[src/rtl/bch15_seq_decoder.sv]
// Bit-serial BCH(15,7) decoder: GF(2^4) syndromes, closed-form Peterson locator,
// 15-step Chien search and saturating statistics.
module bch15_seq_decoder #(
    parameter int unsigned T_MAX  = 2,
    parameter int unsigned STAT_W = 16
) (
    input  logic              clk,
    input  logic              rst_n,
    input  logic              in_valid_i,
    output logic              in_ready_o,
    input  logic [14:0]       in_codeword_i,
    output logic              out_valid_o,
    input  logic              out_ready_i,
    output logic [14:0]       out_codeword_o,
    output logic [6:0]        out_data_o,
    output logic [1:0]        out_err_count_o,
    input  logic              stat_clr_i,
    output logic [STAT_W-1:0] stat_corrected_o,
    output logic [STAT_W-1:0] stat_uncorr_o
);

    if (T_MAX != 1 && T_MAX != 2) begin : g_tmax_check
        $error("bch15_seq_decoder: T_MAX must be 1 or 2");
    end

    localparam logic [3:0] ALPHA      = 4'h2;
    localparam logic [3:0] ALPHA3     = 4'h8;
    localparam logic [3:0] ALPHA_INV  = 4'h9;
    localparam logic [3:0] ALPHA_INV2 = 4'hD;

    typedef enum logic [2:0] {ST_IDLE, ST_SYND, ST_SOLVE, ST_CHIEN, ST_DONE} state_e;

    // GF(2^4) multiply modulo x^4+x+1
    function automatic logic [3:0] gf_mul(input logic [3:0] a, input logic [3:0] b);
        logic [3:0] p;
        logic [3:0] aa;
        p  = 4'h0;
        aa = a;
        for (int i = 0; i < 4; i++) begin
            if (b[i]) p = p ^ aa;
            aa = {aa[2:0], 1'b0} ^ (aa[3] ? 4'h3 : 4'h0);
        end
        return p;
    endfunction

    function automatic logic [3:0] gf_inv(input logic [3:0] a);
        logic [3:0] r;
        case (a)
            4'h1: r = 4'h1;  4'h2: r = 4'h9;  4'h3: r = 4'hE;  4'h4: r = 4'hD;
            4'h5: r = 4'hB;  4'h6: r = 4'h7;  4'h7: r = 4'h6;  4'h8: r = 4'hF;
            4'h9: r = 4'h2;  4'hA: r = 4'hC;  4'hB: r = 4'h5;  4'hC: r = 4'hA;
            4'hD: r = 4'h4;  4'hE: r = 4'h3;  4'hF: r = 4'h8;
            default: r = 4'h0;
        endcase
        return r;
    endfunction

    state_e             state_q, state_d;
    logic [14:0]        rx_q, rx_d, work_q, work_d;
    logic [3:0]         s1_q, s1_d, s3_q, s3_d;
    logic [3:0]         idx_q, idx_d;
    logic [3:0]         t1_q, t1_d, t2_q, t2_d;
    logic [1:0]         roots_q, roots_d, exp_q, exp_d;
    logic               uncorr_q, uncorr_d;
    logic               in_ready_q, in_ready_d;
    logic               out_valid_q, out_valid_d;
    logic [14:0]        out_cw_q, out_cw_d;
    logic [1:0]         out_err_q, out_err_d;
    logic [STAT_W-1:0]  stat_corr_q, stat_corr_d, stat_unc_q, stat_unc_d;

    logic [3:0] s1_sq, s1_cube, sigma2;
    logic       chien_hit, hs;

    assign s1_sq     = gf_mul(s1_q, s1_q);
    assign s1_cube   = gf_mul(s1_sq, s1_q);
    assign sigma2    = gf_mul(s3_q, gf_inv(s1_q)) ^ s1_sq;
    assign chien_hit = ((4'h1 ^ t1_q ^ t2_q) == 4'h0);
    assign hs        = (state_q == ST_DONE) && out_valid_q && out_ready_i;

    always_comb begin
        state_d     = state_q;
        rx_d        = rx_q;
        work_d      = work_q;
        s1_d        = s1_q;
        s3_d        = s3_q;
        idx_d       = idx_q;
        t1_d        = t1_q;
        t2_d        = t2_q;
        roots_d     = roots_q;
        exp_d       = exp_q;
        uncorr_d    = uncorr_q;
        out_valid_d = out_valid_q;
        out_cw_d    = out_cw_q;
        out_err_d   = out_err_q;
        stat_corr_d = stat_corr_q;
        stat_unc_d  = stat_unc_q;

        case (state_q)
            ST_IDLE: begin
                if (in_valid_i && in_ready_q) begin
                    rx_d    = in_codeword_i;
                    work_d  = in_codeword_i;
                    s1_d    = 4'h0;
                    s3_d    = 4'h0;
                    idx_d   = 4'd14;
                    state_d = ST_SYND;
                end
            end
            ST_SYND: begin
                // Horner evaluation of r(alpha) and r(alpha^3), MSB first
                s1_d  = gf_mul(s1_q, ALPHA)  ^ {3'b000, rx_q[idx_q]};
                s3_d  = gf_mul(s3_q, ALPHA3) ^ {3'b000, rx_q[idx_q]};
                idx_d = idx_q - 4'd1;
                if (idx_q == 4'd0) state_d = ST_SOLVE;
            end
            ST_SOLVE: begin
                idx_d    = 4'd0;
                roots_d  = 2'd0;
                t1_d     = 4'h0;
                t2_d     = 4'h0;
                exp_d    = 2'd0;
                uncorr_d = 1'b0;
                if (s1_q == 4'h0) begin
                    uncorr_d = (s3_q != 4'h0);
                end else if (s3_q == s1_cube) begin
                    t1_d  = s1_q;
                    exp_d = 2'd1;
                end else if (T_MAX == 2) begin
                    t1_d  = s1_q;
                    t2_d  = sigma2;
                    exp_d = 2'd2;
                end else begin
                    uncorr_d = 1'b1;
                end
                state_d = ST_CHIEN;
            end
            ST_CHIEN: begin
                // A zero sigma leaves 1^t1^t2 = 1, so no-error/uncorrectable cases never flip
                t1_d = gf_mul(t1_q, ALPHA_INV);
                t2_d = gf_mul(t2_q, ALPHA_INV2);
                if (chien_hit) begin
                    work_d[idx_q] = ~work_q[idx_q];
                    roots_d       = roots_q + 2'd1;
                end
                idx_d = idx_q + 4'd1;
                if (idx_q == 4'd14) state_d = ST_DONE;
            end
            ST_DONE: begin
                if (!out_valid_q) begin
                    out_valid_d = 1'b1;
                    if (uncorr_q || (roots_q != exp_q)) begin
                        out_cw_d  = rx_q;
                        out_err_d = 2'd3;
                    end else begin
                        out_cw_d  = work_q;
                        out_err_d = exp_q;
                    end
                end else if (out_ready_i) begin
                    out_valid_d = 1'b0;
                    state_d     = ST_IDLE;
                end
            end
            default: state_d = ST_IDLE;
        endcase

        in_ready_d = (state_d == ST_IDLE);

        // Saturating statistics; a coincident clear takes priority over the update
        if (stat_clr_i) begin
            stat_corr_d = '0;
            stat_unc_d  = '0;
        end else if (hs) begin
            if ((out_err_q == 2'd1 || out_err_q == 2'd2) && stat_corr_q != '1)
                stat_corr_d = stat_corr_q + STAT_W'(1);
            if (out_err_q == 2'd3 && stat_unc_q != '1)
                stat_unc_d = stat_unc_q + STAT_W'(1);
        end
    end

    always_ff @(posedge clk or negedge rst_n) begin
        if (!rst_n) begin
            state_q     <= ST_IDLE;
            rx_q        <= '0;
            work_q      <= '0;
            s1_q        <= '0;
            s3_q        <= '0;
            idx_q       <= '0;
            t1_q        <= '0;
            t2_q        <= '0;
            roots_q     <= '0;
            exp_q       <= '0;
            uncorr_q    <= 1'b0;
            in_ready_q  <= 1'b0;
            out_valid_q <= 1'b0;
            out_cw_q    <= '0;
            out_err_q   <= '0;
            stat_corr_q <= '0;
            stat_unc_q  <= '0;
        end else begin
            state_q     <= state_d;
            rx_q        <= rx_d;
            work_q      <= work_d;
            s1_q        <= s1_d;
            s3_q        <= s3_d;
            idx_q       <= idx_d;
            t1_q        <= t1_d;
            t2_q        <= t2_d;
            roots_q     <= roots_d;
            exp_q       <= exp_d;
            uncorr_q    <= uncorr_d;
            in_ready_q  <= in_ready_d;
            out_valid_q <= out_valid_d;
            out_cw_q    <= out_cw_d;
            out_err_q   <= out_err_d;
            stat_corr_q <= stat_corr_d;
            stat_unc_q  <= stat_unc_d;
        end
    end

    assign in_ready_o       = in_ready_q;
    assign out_valid_o      = out_valid_q;
    assign out_codeword_o   = out_cw_q;
    assign out_data_o       = out_cw_q[14:8];
    assign out_err_count_o  = out_err_q;
    assign stat_corrected_o = stat_corr_q;
    assign stat_uncorr_o    = stat_unc_q;

endmodule

[config.mk]
export PLATFORM = asap7
export DESIGN_NAME = bch15_seq_decoder
export DESIGN_NICKNAME = d
export VERILOG_FILES = /design/src/rtl/bch15_seq_decoder.sv
export SDC_FILE = /design/constraint.sdc
export NUM_CORES = 1
export LEC_CHECK = 0
export ABC_CLOCK_PERIOD_IN_PS = 450
export BUFFER_PORTS_ARGS = -buffer_cell BUFx2_ASAP7_75t_R
export CAP_MARGIN = 20
export CORE_ASPECT_RATIO = 2
export CORE_MARGIN = 1
export CORE_UTILIZATION = 41
export CORNER = TC
export DETAILED_ROUTE_END_ITERATION = 10
export PLACE_DENSITY = 0.6
export SYNTH_ARGS = -nofsm -noshare
export SYNTH_HDL_FRONTEND = slang
export SYNTH_SLANG_ARGS = --single-unit
[constraint.sdc]
# times in ps, capacitances in fF
create_clock -name clk -period 450 [get_ports clk]
set_input_delay 67.5 -clock clk [delete_from_list [all_inputs] [get_ports clk]]
set_output_delay 67.5 -clock clk [all_outputs]
set_load 3 [all_outputs]
-- Yosys cells after proc, flatten, opt, wreduce, memory -nomap -nowiden
Memory sizes are Yosys's and may differ from the RTL's.
Index checks and enable logic that the tools add are counted.
- output and inout port bits: 58
- logic and storage cells: 170
- memories kept: 1
- memory bits (read-only): 64
- bits in latches: 0
- RAM bits: 0
- input bits: 20
- bits in registers: 109
- $lt $le $gt $ge: 2
- div/mod/pow operators: 0
- reduce and logical (&&, ||, !) cells: 29
- $add $sub $neg: 5
- mux-type cells: 68
- equal/unequal tests: 14
- bitwise logic cells: 34
- multiply operators: 0
- shifts and indexed selects: 0
- memory list (name ; words ; bits a word ; rd ports ; clocked after memory_dff ; wr ports ; line ; source):
    (name not given) ; 16 ; 4 ; 1 ; 0 ; 0 ; 48 ; case (a)
- operator list (cell ; count):
    16-bit two-way mux ; 6
    4-bit two-way mux ; 17
    4-bit by 2-bit bitwise XOR with 4-bit output ; 15
    4-bit bitwise XOR ; 14
    15-bit two-way mux ; 3
    2-bit two-way mux ; 19
    16-bit by 1-bit adder with 16-bit output (second input constant) ; 2
    16-bit != test (second input constant) ; 2
    4-bit case mux with 2 select lines ; 4
    15-bit case mux with 2 select lines ; 1
    4-bit case mux with 4 select lines ; 1
    15-bit bitwise mux ; 1
    3-bit two-way mux ; 5
    3-bit case mux with 5 select lines ; 1
    2-bit AND reduction ; 7
    4-bit logical NOT ; 3
    2-bit nonzero test ; 6
    1-bit binary-select mux with 4-bit select ; 2
    4-bit nonzero test ; 2
    4-bit by 1-bit bitwise XOR with 4-bit output ; 2
    3-bit by 2-bit == test with 1-bit output (second input constant) ; 2
    1-bit logical AND ; 6
    3-bit logical NOT ; 2
    1-bit two-way mux ; 6
    other kinds (18) ; 23

-- Longest topological paths before layout
Gate-level depths: netlist of run 1.
- depth in word-level cells: 20
- depth in mapped cells: 12
- gate-level depth less buffers: 10

-- Worst setup path after synthesis of run 1
OpenSTA, ideal clock, no wires.
- path kind: register to register
- start: register state_q[0]
- end: register idx_q[3]
- cell stages (with the launch flop): 12
- setup time: 28.6 ps
- period minus slack after synthesis: 393.0 ps
- setup slack: 57.0 ps
- required time: 421.4 ps
- buffers on the path: 2
- arrival time: 364.4 ps
- cell sequence: DFFASRHQNx1 -> BUFx6f -> INVx1 -> AND3x1 -> INVx1 -> BUFx2 -> FAx1 -> INVx1 -> FAx1 -> OA21x2 -> XNOR2x2 -> AOI22x1
- word-level cells in the longest chain between the ends: 3
- elaborated cells on any way between the ends: 8
- classes of those cells: eq/ne: 4; mux: 1; reduce/logical: 3
- RTL lines (item ; line ; source):
    start, declared ; 58 ; state_e state_q, state_d;
    start signal, assigned ; 200 ; state_q <= state_d;
    3-bit by 2-bit == test with 1-bit output, or another cell as far along ; 98 ; case (state_q)
    4-bit nonzero test (no line) / 2-bit != test (equally long branches) ; - ;
    2-bit AND reduction (no line) ; - ;
    end signal, assigned ; 205 ; idx_q <= idx_d;
    end, declared ; 61 ; logic [3:0] idx_q, idx_d;
Several ways; a longest one is shown, not always the timed one.
A chain may end at the register's enable or synchronous reset.

-- Final worst setup path of run 1
- start: register state_q[1]
- end: register idx_q[3]
Same word-level chain as after synthesis.

==> results of run 1 <==
cells by family after synthesis:
kind of cell               count (synthesis)  synth area share
DFF                                      109            0.4011
and+or+nand+nor                          245            0.2143
buffers and inverters                    153           0.08493
adders and majority gates                  2          0.003963
other                                      1         0.0004246
AOI/OAI and AO/OA                        228            0.2335
xor gates and xnor gates                  39           0.06171
through the flow:
step | utilization | hold slack [ps] | total power [mW] | setup WS [ps]
3_5_place_dp | 0.4668 | 62.78 | 1.477 | 73.05
5_1_grt | 0.4765 | 21.28 | 1.732 | 58.92
3_3_place_gp | 0.4668 | 61.66 | 1.472 | 75.10
2_1_floorplan | - | 46.34 | 1.358 | 57.00
4_1_cts | 0.4765 | 22.24 | 1.670 | 75.64
6_report | 0.4765 | 23.49 | 1.662 | 71.53
worst max-delay path by stage:
stage	from	endpoint	slack [ps]
after CTS	state_q[1]	idx_q[3]	76
after global routing	state_q[1]	idx_q[3]	59
after detailed placement	state_q[1]	idx_q[3]	73
final	state_q[1]	idx_q[3]	72
after global placement	state_q[1]	idx_q[3]	75
after floorplan	state_q[0]	idx_q[3]	57
metal layers:
layer | vias to the layer above | part of all wire | wire length (um)
M7 | - | 0 | 0
M6 | 0 | 0 | 0
M5 | 0 | 0.040 | 91
M2 | 4164 | 0.33 | 744
M1 | 2829 | - | -
M4 | 59 | 0.049 | 110
M3 | 274 | 0.58 | 1307
area by class of cell:
cell class / instances / area [um^2]
fillers: 1393 / 129.6
multi-input cells: 514 / 52.90
flip-flops and latches: 109 / 41.32
repair buffers: 94 / 7.173
well taps: 164 / 4.782
tie cells: 109 / 4.768
inverters: 103 / 4.578
clock buffers: 12 / 2.056
clock inverters: 4 / 0.3499
cells in the final DEF, fill, tap and decap left out, drive strengths merged:
cell type  count
AND4           6
OR4           11
NOR3           3
AND5           1
OR3           40
BUF          106
AO221          2
OA211         39
TIEHI        109
OA21          13
AND3          51
OR5            3
NOR2          30
XNOR2         31
OA221          1
AO22           4
OR2           15
OAI21         16
FA             2
OAI22          5
AO32           5
AO31           1
INV          107
AO33           2
AND2          34
XOR2           8
AOI211         4
AOI22          3
DFFASRHQN    109
AOI21         22
NAND2         51
AO21         111
power groups by stage:
stage | Combinational [mW] | Clock (mW) | Sequential [mW]
final | 0.986 | 0.192 | 0.484
after global routing | 1.03 | 0.204 | 0.494
after CTS | 0.988 | 0.197 | 0.485
after detailed placement | 0.985 | 0 | 0.492
after global placement | 0.981 | 0 | 0.491
after floorplan | 0.909 | 0 | 0.449
flip-flops by register name, indices dropped and copies added (netlist names), 3 cells and up:
name,flops
idx_q,4
work_q,15
state_q,3
stat_uncorr_o,16
s1_q,4
rx_q,15
s3_q,4
t1_q,4
stat_corrected_o,16
t2_q,4
out_codeword_o,15
synth_stat cells (all sizes together) (3+ instances only):
library cell,count
OR4,11
OAI21,16
AOI211,4
OR5,3
AO21,111
DFFASRHQN,109
NOR3,3
OR2,15
NOR2,30
AND2,34
AOI22,3
XOR2,8
AO32,5
OA211,39
OA21,13
AND3,51
INV,103
XNOR2,31
NAND2,51
OR3,40
AOI21,22
OAI22,5
AND4,6
BUF,50
AO22,4
==> impl_metrics.tcl, run 1 <==
set metrics [dict create \
    status "finished, final reports clean" \
    clkTransAtPathRegs_ps 21 \
    seq_power_share 0.291 \
    ctsHoldBuffers 0 \
    cp_num_cells 8 \
    initial_utilization 0.4162 \
    drive_gt1_frac 0.2688 \
    viasPerCell 6.606 \
    max-cap-violations 0 \
    coreArea_um2 247.5 \
    synthDistinctLibCells 39 \
    first_iter_violations 129 \
    cell_internal_pwr_uw 942.6 \
    drc_errors 0 \
    synth_top_area_cell "DFFASRHQNx1" \
    finClkSkew_ps 4.376 \
    syn-cell-area_um2 103.0 \
    synth_async_sr_flop_share 1.000 \
    crit_buf_inv 3 \
    port_buffers 77 \
    use_m3 0.2099 \
    critPathCaptureType "flip-flop" \
    reg2reg_to "idx_q[3]" \
    cts_root_buffer "BUFx8" \
    period_share 0.8410 \
    p_sw_uw 719.2 \
    numCtsBuffers 9 \
    ctsLongestPathBuffers 2 \
    final_cells 1109 \
    synth_ff_type "DFFASRHQNx1" \
    p_leak_nw 82.49 \
    dp_cells 1093 \
    worstMarginPinSlew_ps 221.1 \
    yosysTopAreaCellShare 0.4011 \
    hold_class "in2reg" \
    dieArea_um2 322.4 \
    cp_slowest_cell "DFFASRHQNx1" \
    drtAntennaViolNets 0 \
    ys_warn_count 1 \
    cts_num_sinks 109 \
    critPathLaunchType "flip-flop" \
    cts_tree "done" \
    fin_setup_tns_ps 0 \
    drtPass1Iterations 4 \
    finalWirelength_mm 2.254 \
    period_minus_slack_ps 378.5 \
    fmax_ghz 2.642 \
    die_h_um 24.41 \
    post_dp_cell_area_um2 115.5 \
    setup_viol 0 \
    grt_use_m2 0.1634 \
    die_x_um 13.21 \
    hold_violations 0 \
    postCtsSetupBuffers 0 \
    grt-ovfl-total 0 \
    syn_avg_cell_area_um2 0.1326 \
    post_cts_resized 0 \
    io_pins 78 \
    hold_path_end "stat_uncorr_o[15]" \
    grtUsagem4 0.01941 \
    grt_setup_unrepaired "false" \
    wl_per_cell_um 2.032 \
    worstPathMaxFanout 33 \
    crit_path_max_incr_delay_ps 84 \
    rows 82 \
    grt_max_degree 56 \
    synth-seq-area-share 0.4011 \
    relSlewSlack 0.3090 \
    hold_path_depth 2 \
    n_antenna_cell 0 \
    switching_share 0.4327 \
    ys_ff_latch 109 \
    grt_pass1_vias 6799 \
    r2r-start "state_q[1]" \
    combPwrFrac 0.593 \
    place.gp.congestion 0.5651 \
    grt_pass1_wl_mm 3.547 \
    crit_chain "INVx1, AND3x1, INVx1, BUFx3, FAx1, OA21x2, XNOR2x2, AOI22x1" \
    fin_area_um2 117.9 \
    syn_to_final_growth_pct 14.48 \
    clkLatencyLatePin_ps 59 \
    synthCells 777 \
    p_clk_frac 0.115 \
    via_count 7326 \
    path_common_cell "INVx1" \
    crit_required_ps 490 \
    hold_start "stat_clr_i" \
    synthTopCellsByArea "DFFASRHQNx1 40%, AO21x1 9.4%, OA211x2 4.4%" \
    ff2ff_path_depth 8 \
    rrSetupSlack_ps 72 \
    slew_viol_final 0 \
    gr-usage-all-layers 0.08806 \
    h-tree-depth 3 \
    power_density_nw_per_um2 14090 \
    critPathKind "reg2reg" \
    dp_hpwl_mm 1.746 \
    crit_family "buffers and inverters" \
    busiest_layer "M3" \
    peakVddDrop_mv 7.594 \
    fin_nets 962 \
    worstPathArrival_ps 419 \
]
No activity file was read; power rests on OpenSTA's default activity.
==> run 2: changes to the inputs <==
ABC_CLOCK_PERIOD_IN_PS = 310   (was 450)
PLACE_DENSITY = 0.62   (was 0.6)
clock period = 310 ps   (was 450 ps; I/O delays follow)
==> run 2 against run 1 <==
  * The run now ends with negative hold slack, negative setup slack unresolved
  * Utilization up 4.0 points
  * Critical path type unchanged
  * Register-to-register slack got worse by 79 ps
  * Critical endpoint is now t2_q[3]
  * Global-route usage rose by 0.68 points
  * Highest routed layer unchanged
  * Setup slack lost 79 ps
  * First-iteration DRC count grew 17%
  * Routed wire length up 9.4%
  * Clock skew fell by 0.44 ps
  * Final cell count is 9.0% higher
==> impl_metrics.tcl, run 2 (synthesis results as in run 1) <==
set metrics [dict create \
    clkLatencyLatePin_ps 58 \
    timing.final.ws_setup_ps -7.332 \
    gr-usage-all-layers 0.09491 \
    worstPathArrival_ps 359 \
    violations "negative hold slack, negative setup slack" \
    fin_nets 1062 \
    fin_setup_tns_ps -34.61 \
    die_h_um 24.41 \
    period_minus_slack_ps 317.3 \
    ff_latch_area_um2 41.32 \
    crit_required_ps 351 \
    max-cap-violations 0 \
    setup_viol 10 \
    grt_setup_unrepaired "true" \
    dieArea_um2 322.4 \
    n_antenna_cell 0 \
    period_share 1.024 \
    cts_tree "done" \
    die_x_um 13.21 \
    worstMarginPinSlew_ps 278.5 \
    crit_path_max_incr_delay_ps 68 \
    rows 82 \
    dp_slack_ps -15.25 \
    status "finished with violations" \
    via_count 7866 \
    io_pins 78 \
    drive_gt1_frac 0.3435 \
    ff2ff_path_depth 10 \
    finalWirelength_mm 2.467 \
    peakVddDrop_mv 10.96 \
    initial_utilization 0.4162 \
    drtAntennaViolNets 0 \
    reg2reg_to "t2_q[3]" \
    fmax_ghz 3.151 \
    numCtsBuffers 9 \
    cp_slowest_cell "DFFASRHQNx1" \
    critPathLaunchType "flip-flop" \
    viasPerCell 6.506 \
    port_buffers 77 \
    grt_pass1_wl_mm 3.804 \
    cts_root_buffer "BUFx8" \
    rrSetupSlack_ps -7 \
    place.gp.congestion 0.5661 \
    worstPathMaxFanout 8 \
    holdWs_ps -2.854 \
    grt_pass1_vias 7226 \
    critPathKind "reg2reg" \
    r2r-start "s1_q[2]" \
    grt-ovfl-total 0 \
    hold_violations 1 \
    multi_input_area_um2 53.13 \
    grt_max_degree 110 \
    wl_per_cell_um 2.041 \
    power_density_nw_per_um2 20730 \
    relSlewSlack 0.1297 \
    drtPass1Iterations 4 \
    drc_errors 0 \
    layout.cells.most_common "AO21x1" \
    crit_chain "BUFx6f, OR4x1, BUFx3, AOI21x1, BUFx3, NAND2x1, OA21x2, OA211x2, XNOR2x1, OA21x2" \
    coreArea_um2 247.5 \
    clkTransAtPathRegs_ps 20 \
    slew_viol_final 0 \
    syn_to_final_growth_pct 24.20 \
    hold_class "in2async" \
    p_leak_nw 100.8 \
    critPathCaptureType "flip-flop" \
    cts_num_sinks 109 \
    finClkSkew_ps 3.939 \
    first_iter_violations 151 \
    final_cell_mix "110 x AO21x1, 109 x DFFASRHQNx1, 109 x TIEHIx1" \
    fillCellCount 1389 \
    dp_hpwl_mm 1.925 \
    h-tree-depth 3 \
    fin_total_pwr_mw 2.652 \
    ctsLongestPathBuffers 2 \
]
## run 2: repair_timing
| action | 4_1_cts | 5_1_grt |
|---|---|---|
| cloned | 1 | 0 |
| setup buffers | 9 | 4 |
| gates resized for setup | 1 | 6 |
| hold buffers | 0 | 0 |
| endpoints found under the setup margin | 25 | 28 |
| pin swaps | 10 | 6 |
## run 2: layout make-up
cell class	count	area share
clock buffers	12	0.01607
clock inverters	4	0.002735
inverters	103	0.03635
multi-input cells	515	0.4153
flip-flops and latches	109	0.3230
well taps	164	0.03738
tie cells	109	0.03727
repair buffers	193	0.1320
## run 2: per-stage QoR
stage	std cells	util	hold slack (ps)	cell area (um^2)
3_3_place_gp	1179	0.5005	61.62	123.9
6_report	1209	0.5170	-2.854	127.9
4_1_cts	1205	0.5144	4.572	127.3
3_5_place_dp	1179	0.5005	62.41	123.9
2_1_floorplan	885	-	25.34	108.1
5_1_grt	1209	0.5170	1.664	127.9
## run 2: layer usage
metal / vias up / wire, um / track usage
M2: 4428 / 741 / 0.1680
M3: 352 / 1517 / 0.2411
M1: 3031 / - / -
M6: 0 / 0 / 0
M4: 55 / 141 / 0.01831
M7: - / 0 / 0
M5: 0 / 66 / 0.02560
## run 2: power by group
group	total [mW]	leakage [nW]	internal (mW)	switching, mW
combinational	1.70	80.3	0.870	0.835
sequential	0.665	17.2	0.535	0.130
clock	0.282	3.24	0.136	0.147
## run 2: worst max-delay path: cells and delay by family, from the launching register on
kind	cells	cell delay (ps)
AO/OA/AOI/OAI	4	95
AND/OR/NAND/NOR	2	49
XOR/XNOR	1	13
flip-flops	1	68
buffers and inverters	3	75
## run 2: worst max-delay path by stage
stage | depth (start not counted) | startpoint | endpoint | slack [ps]
final | 10 | s1_q[2] | t2_q[3] | -7
after global routing | 8 | s1_q[0] | t2_q[3] | -16
after CTS | 7 | out_err_count_o[1] | stat_corrected_o[8] | -7
after detailed placement | 8 | s1_q[2] | t2_q[0] | -15
after global placement | 9 | s1_q[2] | t2_q[3] | -13
after floorplan | 10 | state_q[1] | idx_q[3] | -38
==> run 3: changes to the inputs <==
ABC_CLOCK_PERIOD_IN_PS = 370   (was 310)
PLACE_DENSITY = 0.6   (was 0.62)
clock period = 370 ps   (was 310 ps; I/O delays follow)
==> run 3 against run 2 <==
  * The flow now finishes without violations
  * Setup slack better by 29 ps
  * Routed wire length fell by 6.3%
  * Utilization fell by 3.5 points
  * Fmax fell by 8.9%
  * Clock power decreased by 17%
  * Final cell count decreased by 7.3%
  * Sequential share of layout area up 2.3 points
  * Critical path type unchanged
  * Largest power group unchanged
  * Highest routed layer unchanged
==> impl_metrics.tcl, run 3 (synthesis results as in run 1) <==
set metrics [dict create \
    status "finished, final reports clean" \
    m2Wirelength_um 747 \
    slew_viol_final 0 \
    hold_path_depth 2 \
    period_minus_slack_ps 348.4 \
    wl_per_cell_um 2.062 \
    hold_class "in2reg" \
    dp_cells 1105 \
    use_m3 0.2171 \
    dp_slack_ps 17.91 \
    worstMarginPinSlew_ps 194.7 \
    worstPathArrival_ps 389 \
    grtUsagem4 0.01550 \
    drc_errors 0 \
    die_x_um 13.21 \
    critPathCaptureType "flip-flop" \
    hold_start "stat_clr_i" \
    finClkSkew_ps 4.322 \
    power_density_nw_per_um2 17230 \
    fin_util 0.4824 \
    fin_total_pwr_mw 2.058 \
    port_buffers 77 \
    fin_setup_tns_ps 0 \
    cts_num_sinks 109 \
    grt_pass1_vias 6791 \
    p_leak_nw 84.83 \
    grt_setup_unrepaired "false" \
    grt_pass1_wl_mm 3.572 \
    worstPathMaxFanout 7 \
    die_h_um 24.41 \
    p_sw_uw 881.8 \
    fmax_ghz 2.870 \
    ctsHoldBuffers 0 \
    r2r-start "state_q[1]" \
    ctsLongestPathBuffers 2 \
    fin_nets 974 \
    drtPass1Iterations 3 \
    grt-ovfl-total 0 \
    grt_max_degree 43 \
    dr_wl_m4_um 122 \
    dieArea_um2 322.4 \
    viasPerCell 6.659 \
    relSlewSlack 0.3915 \
    n_antenna_cell 0 \
    critPathLaunchType "flip-flop" \
    post_dp_cell_area_um2 116.9 \
    hold_violations 0 \
    peakVddDrop_mv 7.661 \
    busiest_layer "M3" \
    switching_share 0.4285 \
    max-cap-violations 0 \
    h-tree-depth 3 \
    coreArea_um2 247.5 \
    place.gp.congestion 0.5794 \
    first_iter_violations 123 \
    postCtsSetupBuffers 0 \
    clkTransAtPathRegs_ps 20 \
    p_clk_frac 0.114 \
    gr-usage-all-layers 0.08836 \
    hold_path_end "stat_corrected_o[15]" \
    rows 82 \
    cts_root_buffer "BUFx8" \
    post_cts_resized 0 \
    combPwrFrac 0.610 \
    ff2ff_path_depth 9 \
    numCtsBuffers 9 \
    final_cell_mix "111 x AO21x1, 109 x DFFASRHQNx1, 109 x TIEHIx1" \
    dp_hpwl_mm 1.794 \
    fin_area_um2 119.4 \
    cts_tree "done" \
    drive_gt1_frac 0.2800 \
    initial_utilization 0.4162 \
    seq_power_share 0.276 \
    critPathKind "reg2reg" \
    timing.final.ws_setup_ps 21.58 \
    clkLatencyLatePin_ps 58 \
    syn_to_final_growth_pct 15.91 \
    dr_wl_m3_mm 1.368 \
    via_count 7465 \
    drtAntennaViolNets 0 \
    setup_viol 0 \
    io_pins 78 \
    layout.cells.most_common "AO21x1" \
    grt_use_m2 0.1625 \
    period_share 0.9417 \
    holdWs_ps 15.72 \
    reg2reg_to "idx_q[3]" \
    cell_internal_pwr_mw 1.176 \
    finalWirelength_mm 2.311 \
    crit_required_ps 410 \
    rrSetupSlack_ps 22 \
    final_cells 1121 \
]
[run 3: critical path: stages (launching register included)]
cell	delay (ps)
DFFASRHQNx1	88
INVx2	30
AND3x1	33
INVx1	22
FAx1	27
INVx1	18
FAx1	32
OA21x2	32
XNOR2x2	36
AOI22x1	13
[run 3: worst max path at each step]
| stage | startpoint | to | slack (ps) |
|---|---|---|---|
| after floorplan | state_q[1] | idx_q[3] | 1 |
| after global placement | state_q[1] | idx_q[3] | 19 |
| after detailed placement | state_q[1] | idx_q[3] | 18 |
| after CTS | state_q[1] | idx_q[3] | 23 |
| after global routing | state_q[1] | idx_q[3] | 12 |
| final | state_q[1] | idx_q[3] | 22 |
[run 3: layout make-up]
type / instances / area (um^2)
clock buffer: 14 / 2.274
timing repair buffer: 106 / 8.573
tie: 109 / 4.768
sequential: 109 / 41.32
multi-input combinational: 514 / 52.90
tap: 164 / 4.782
clock inverter: 2 / 0.1750
inverter: 103 / 4.607
fill: 1413 / 128.1
[run 3: power by group through the flow]
stage / clock network [mW] / logic [mW] / registers (mW)
finish: 0.235 / 1.26 / 0.567
global route: 0.248 / 1.31 / 0.576
CTS: 0.239 / 1.26 / 0.568
detailed placement: 0 / 1.25 / 0.576
global placement: 0 / 1.25 / 0.576
floorplan: 0 / 1.11 / 0.546
[run 3: per-layer routing]
layer	vias to the layer above	part of all wire
M6	0	0
M5	0	0.031
M1	2850	-
M7	-	0
M2	4218	0.32
M4	59	0.053
M3	338	0.59
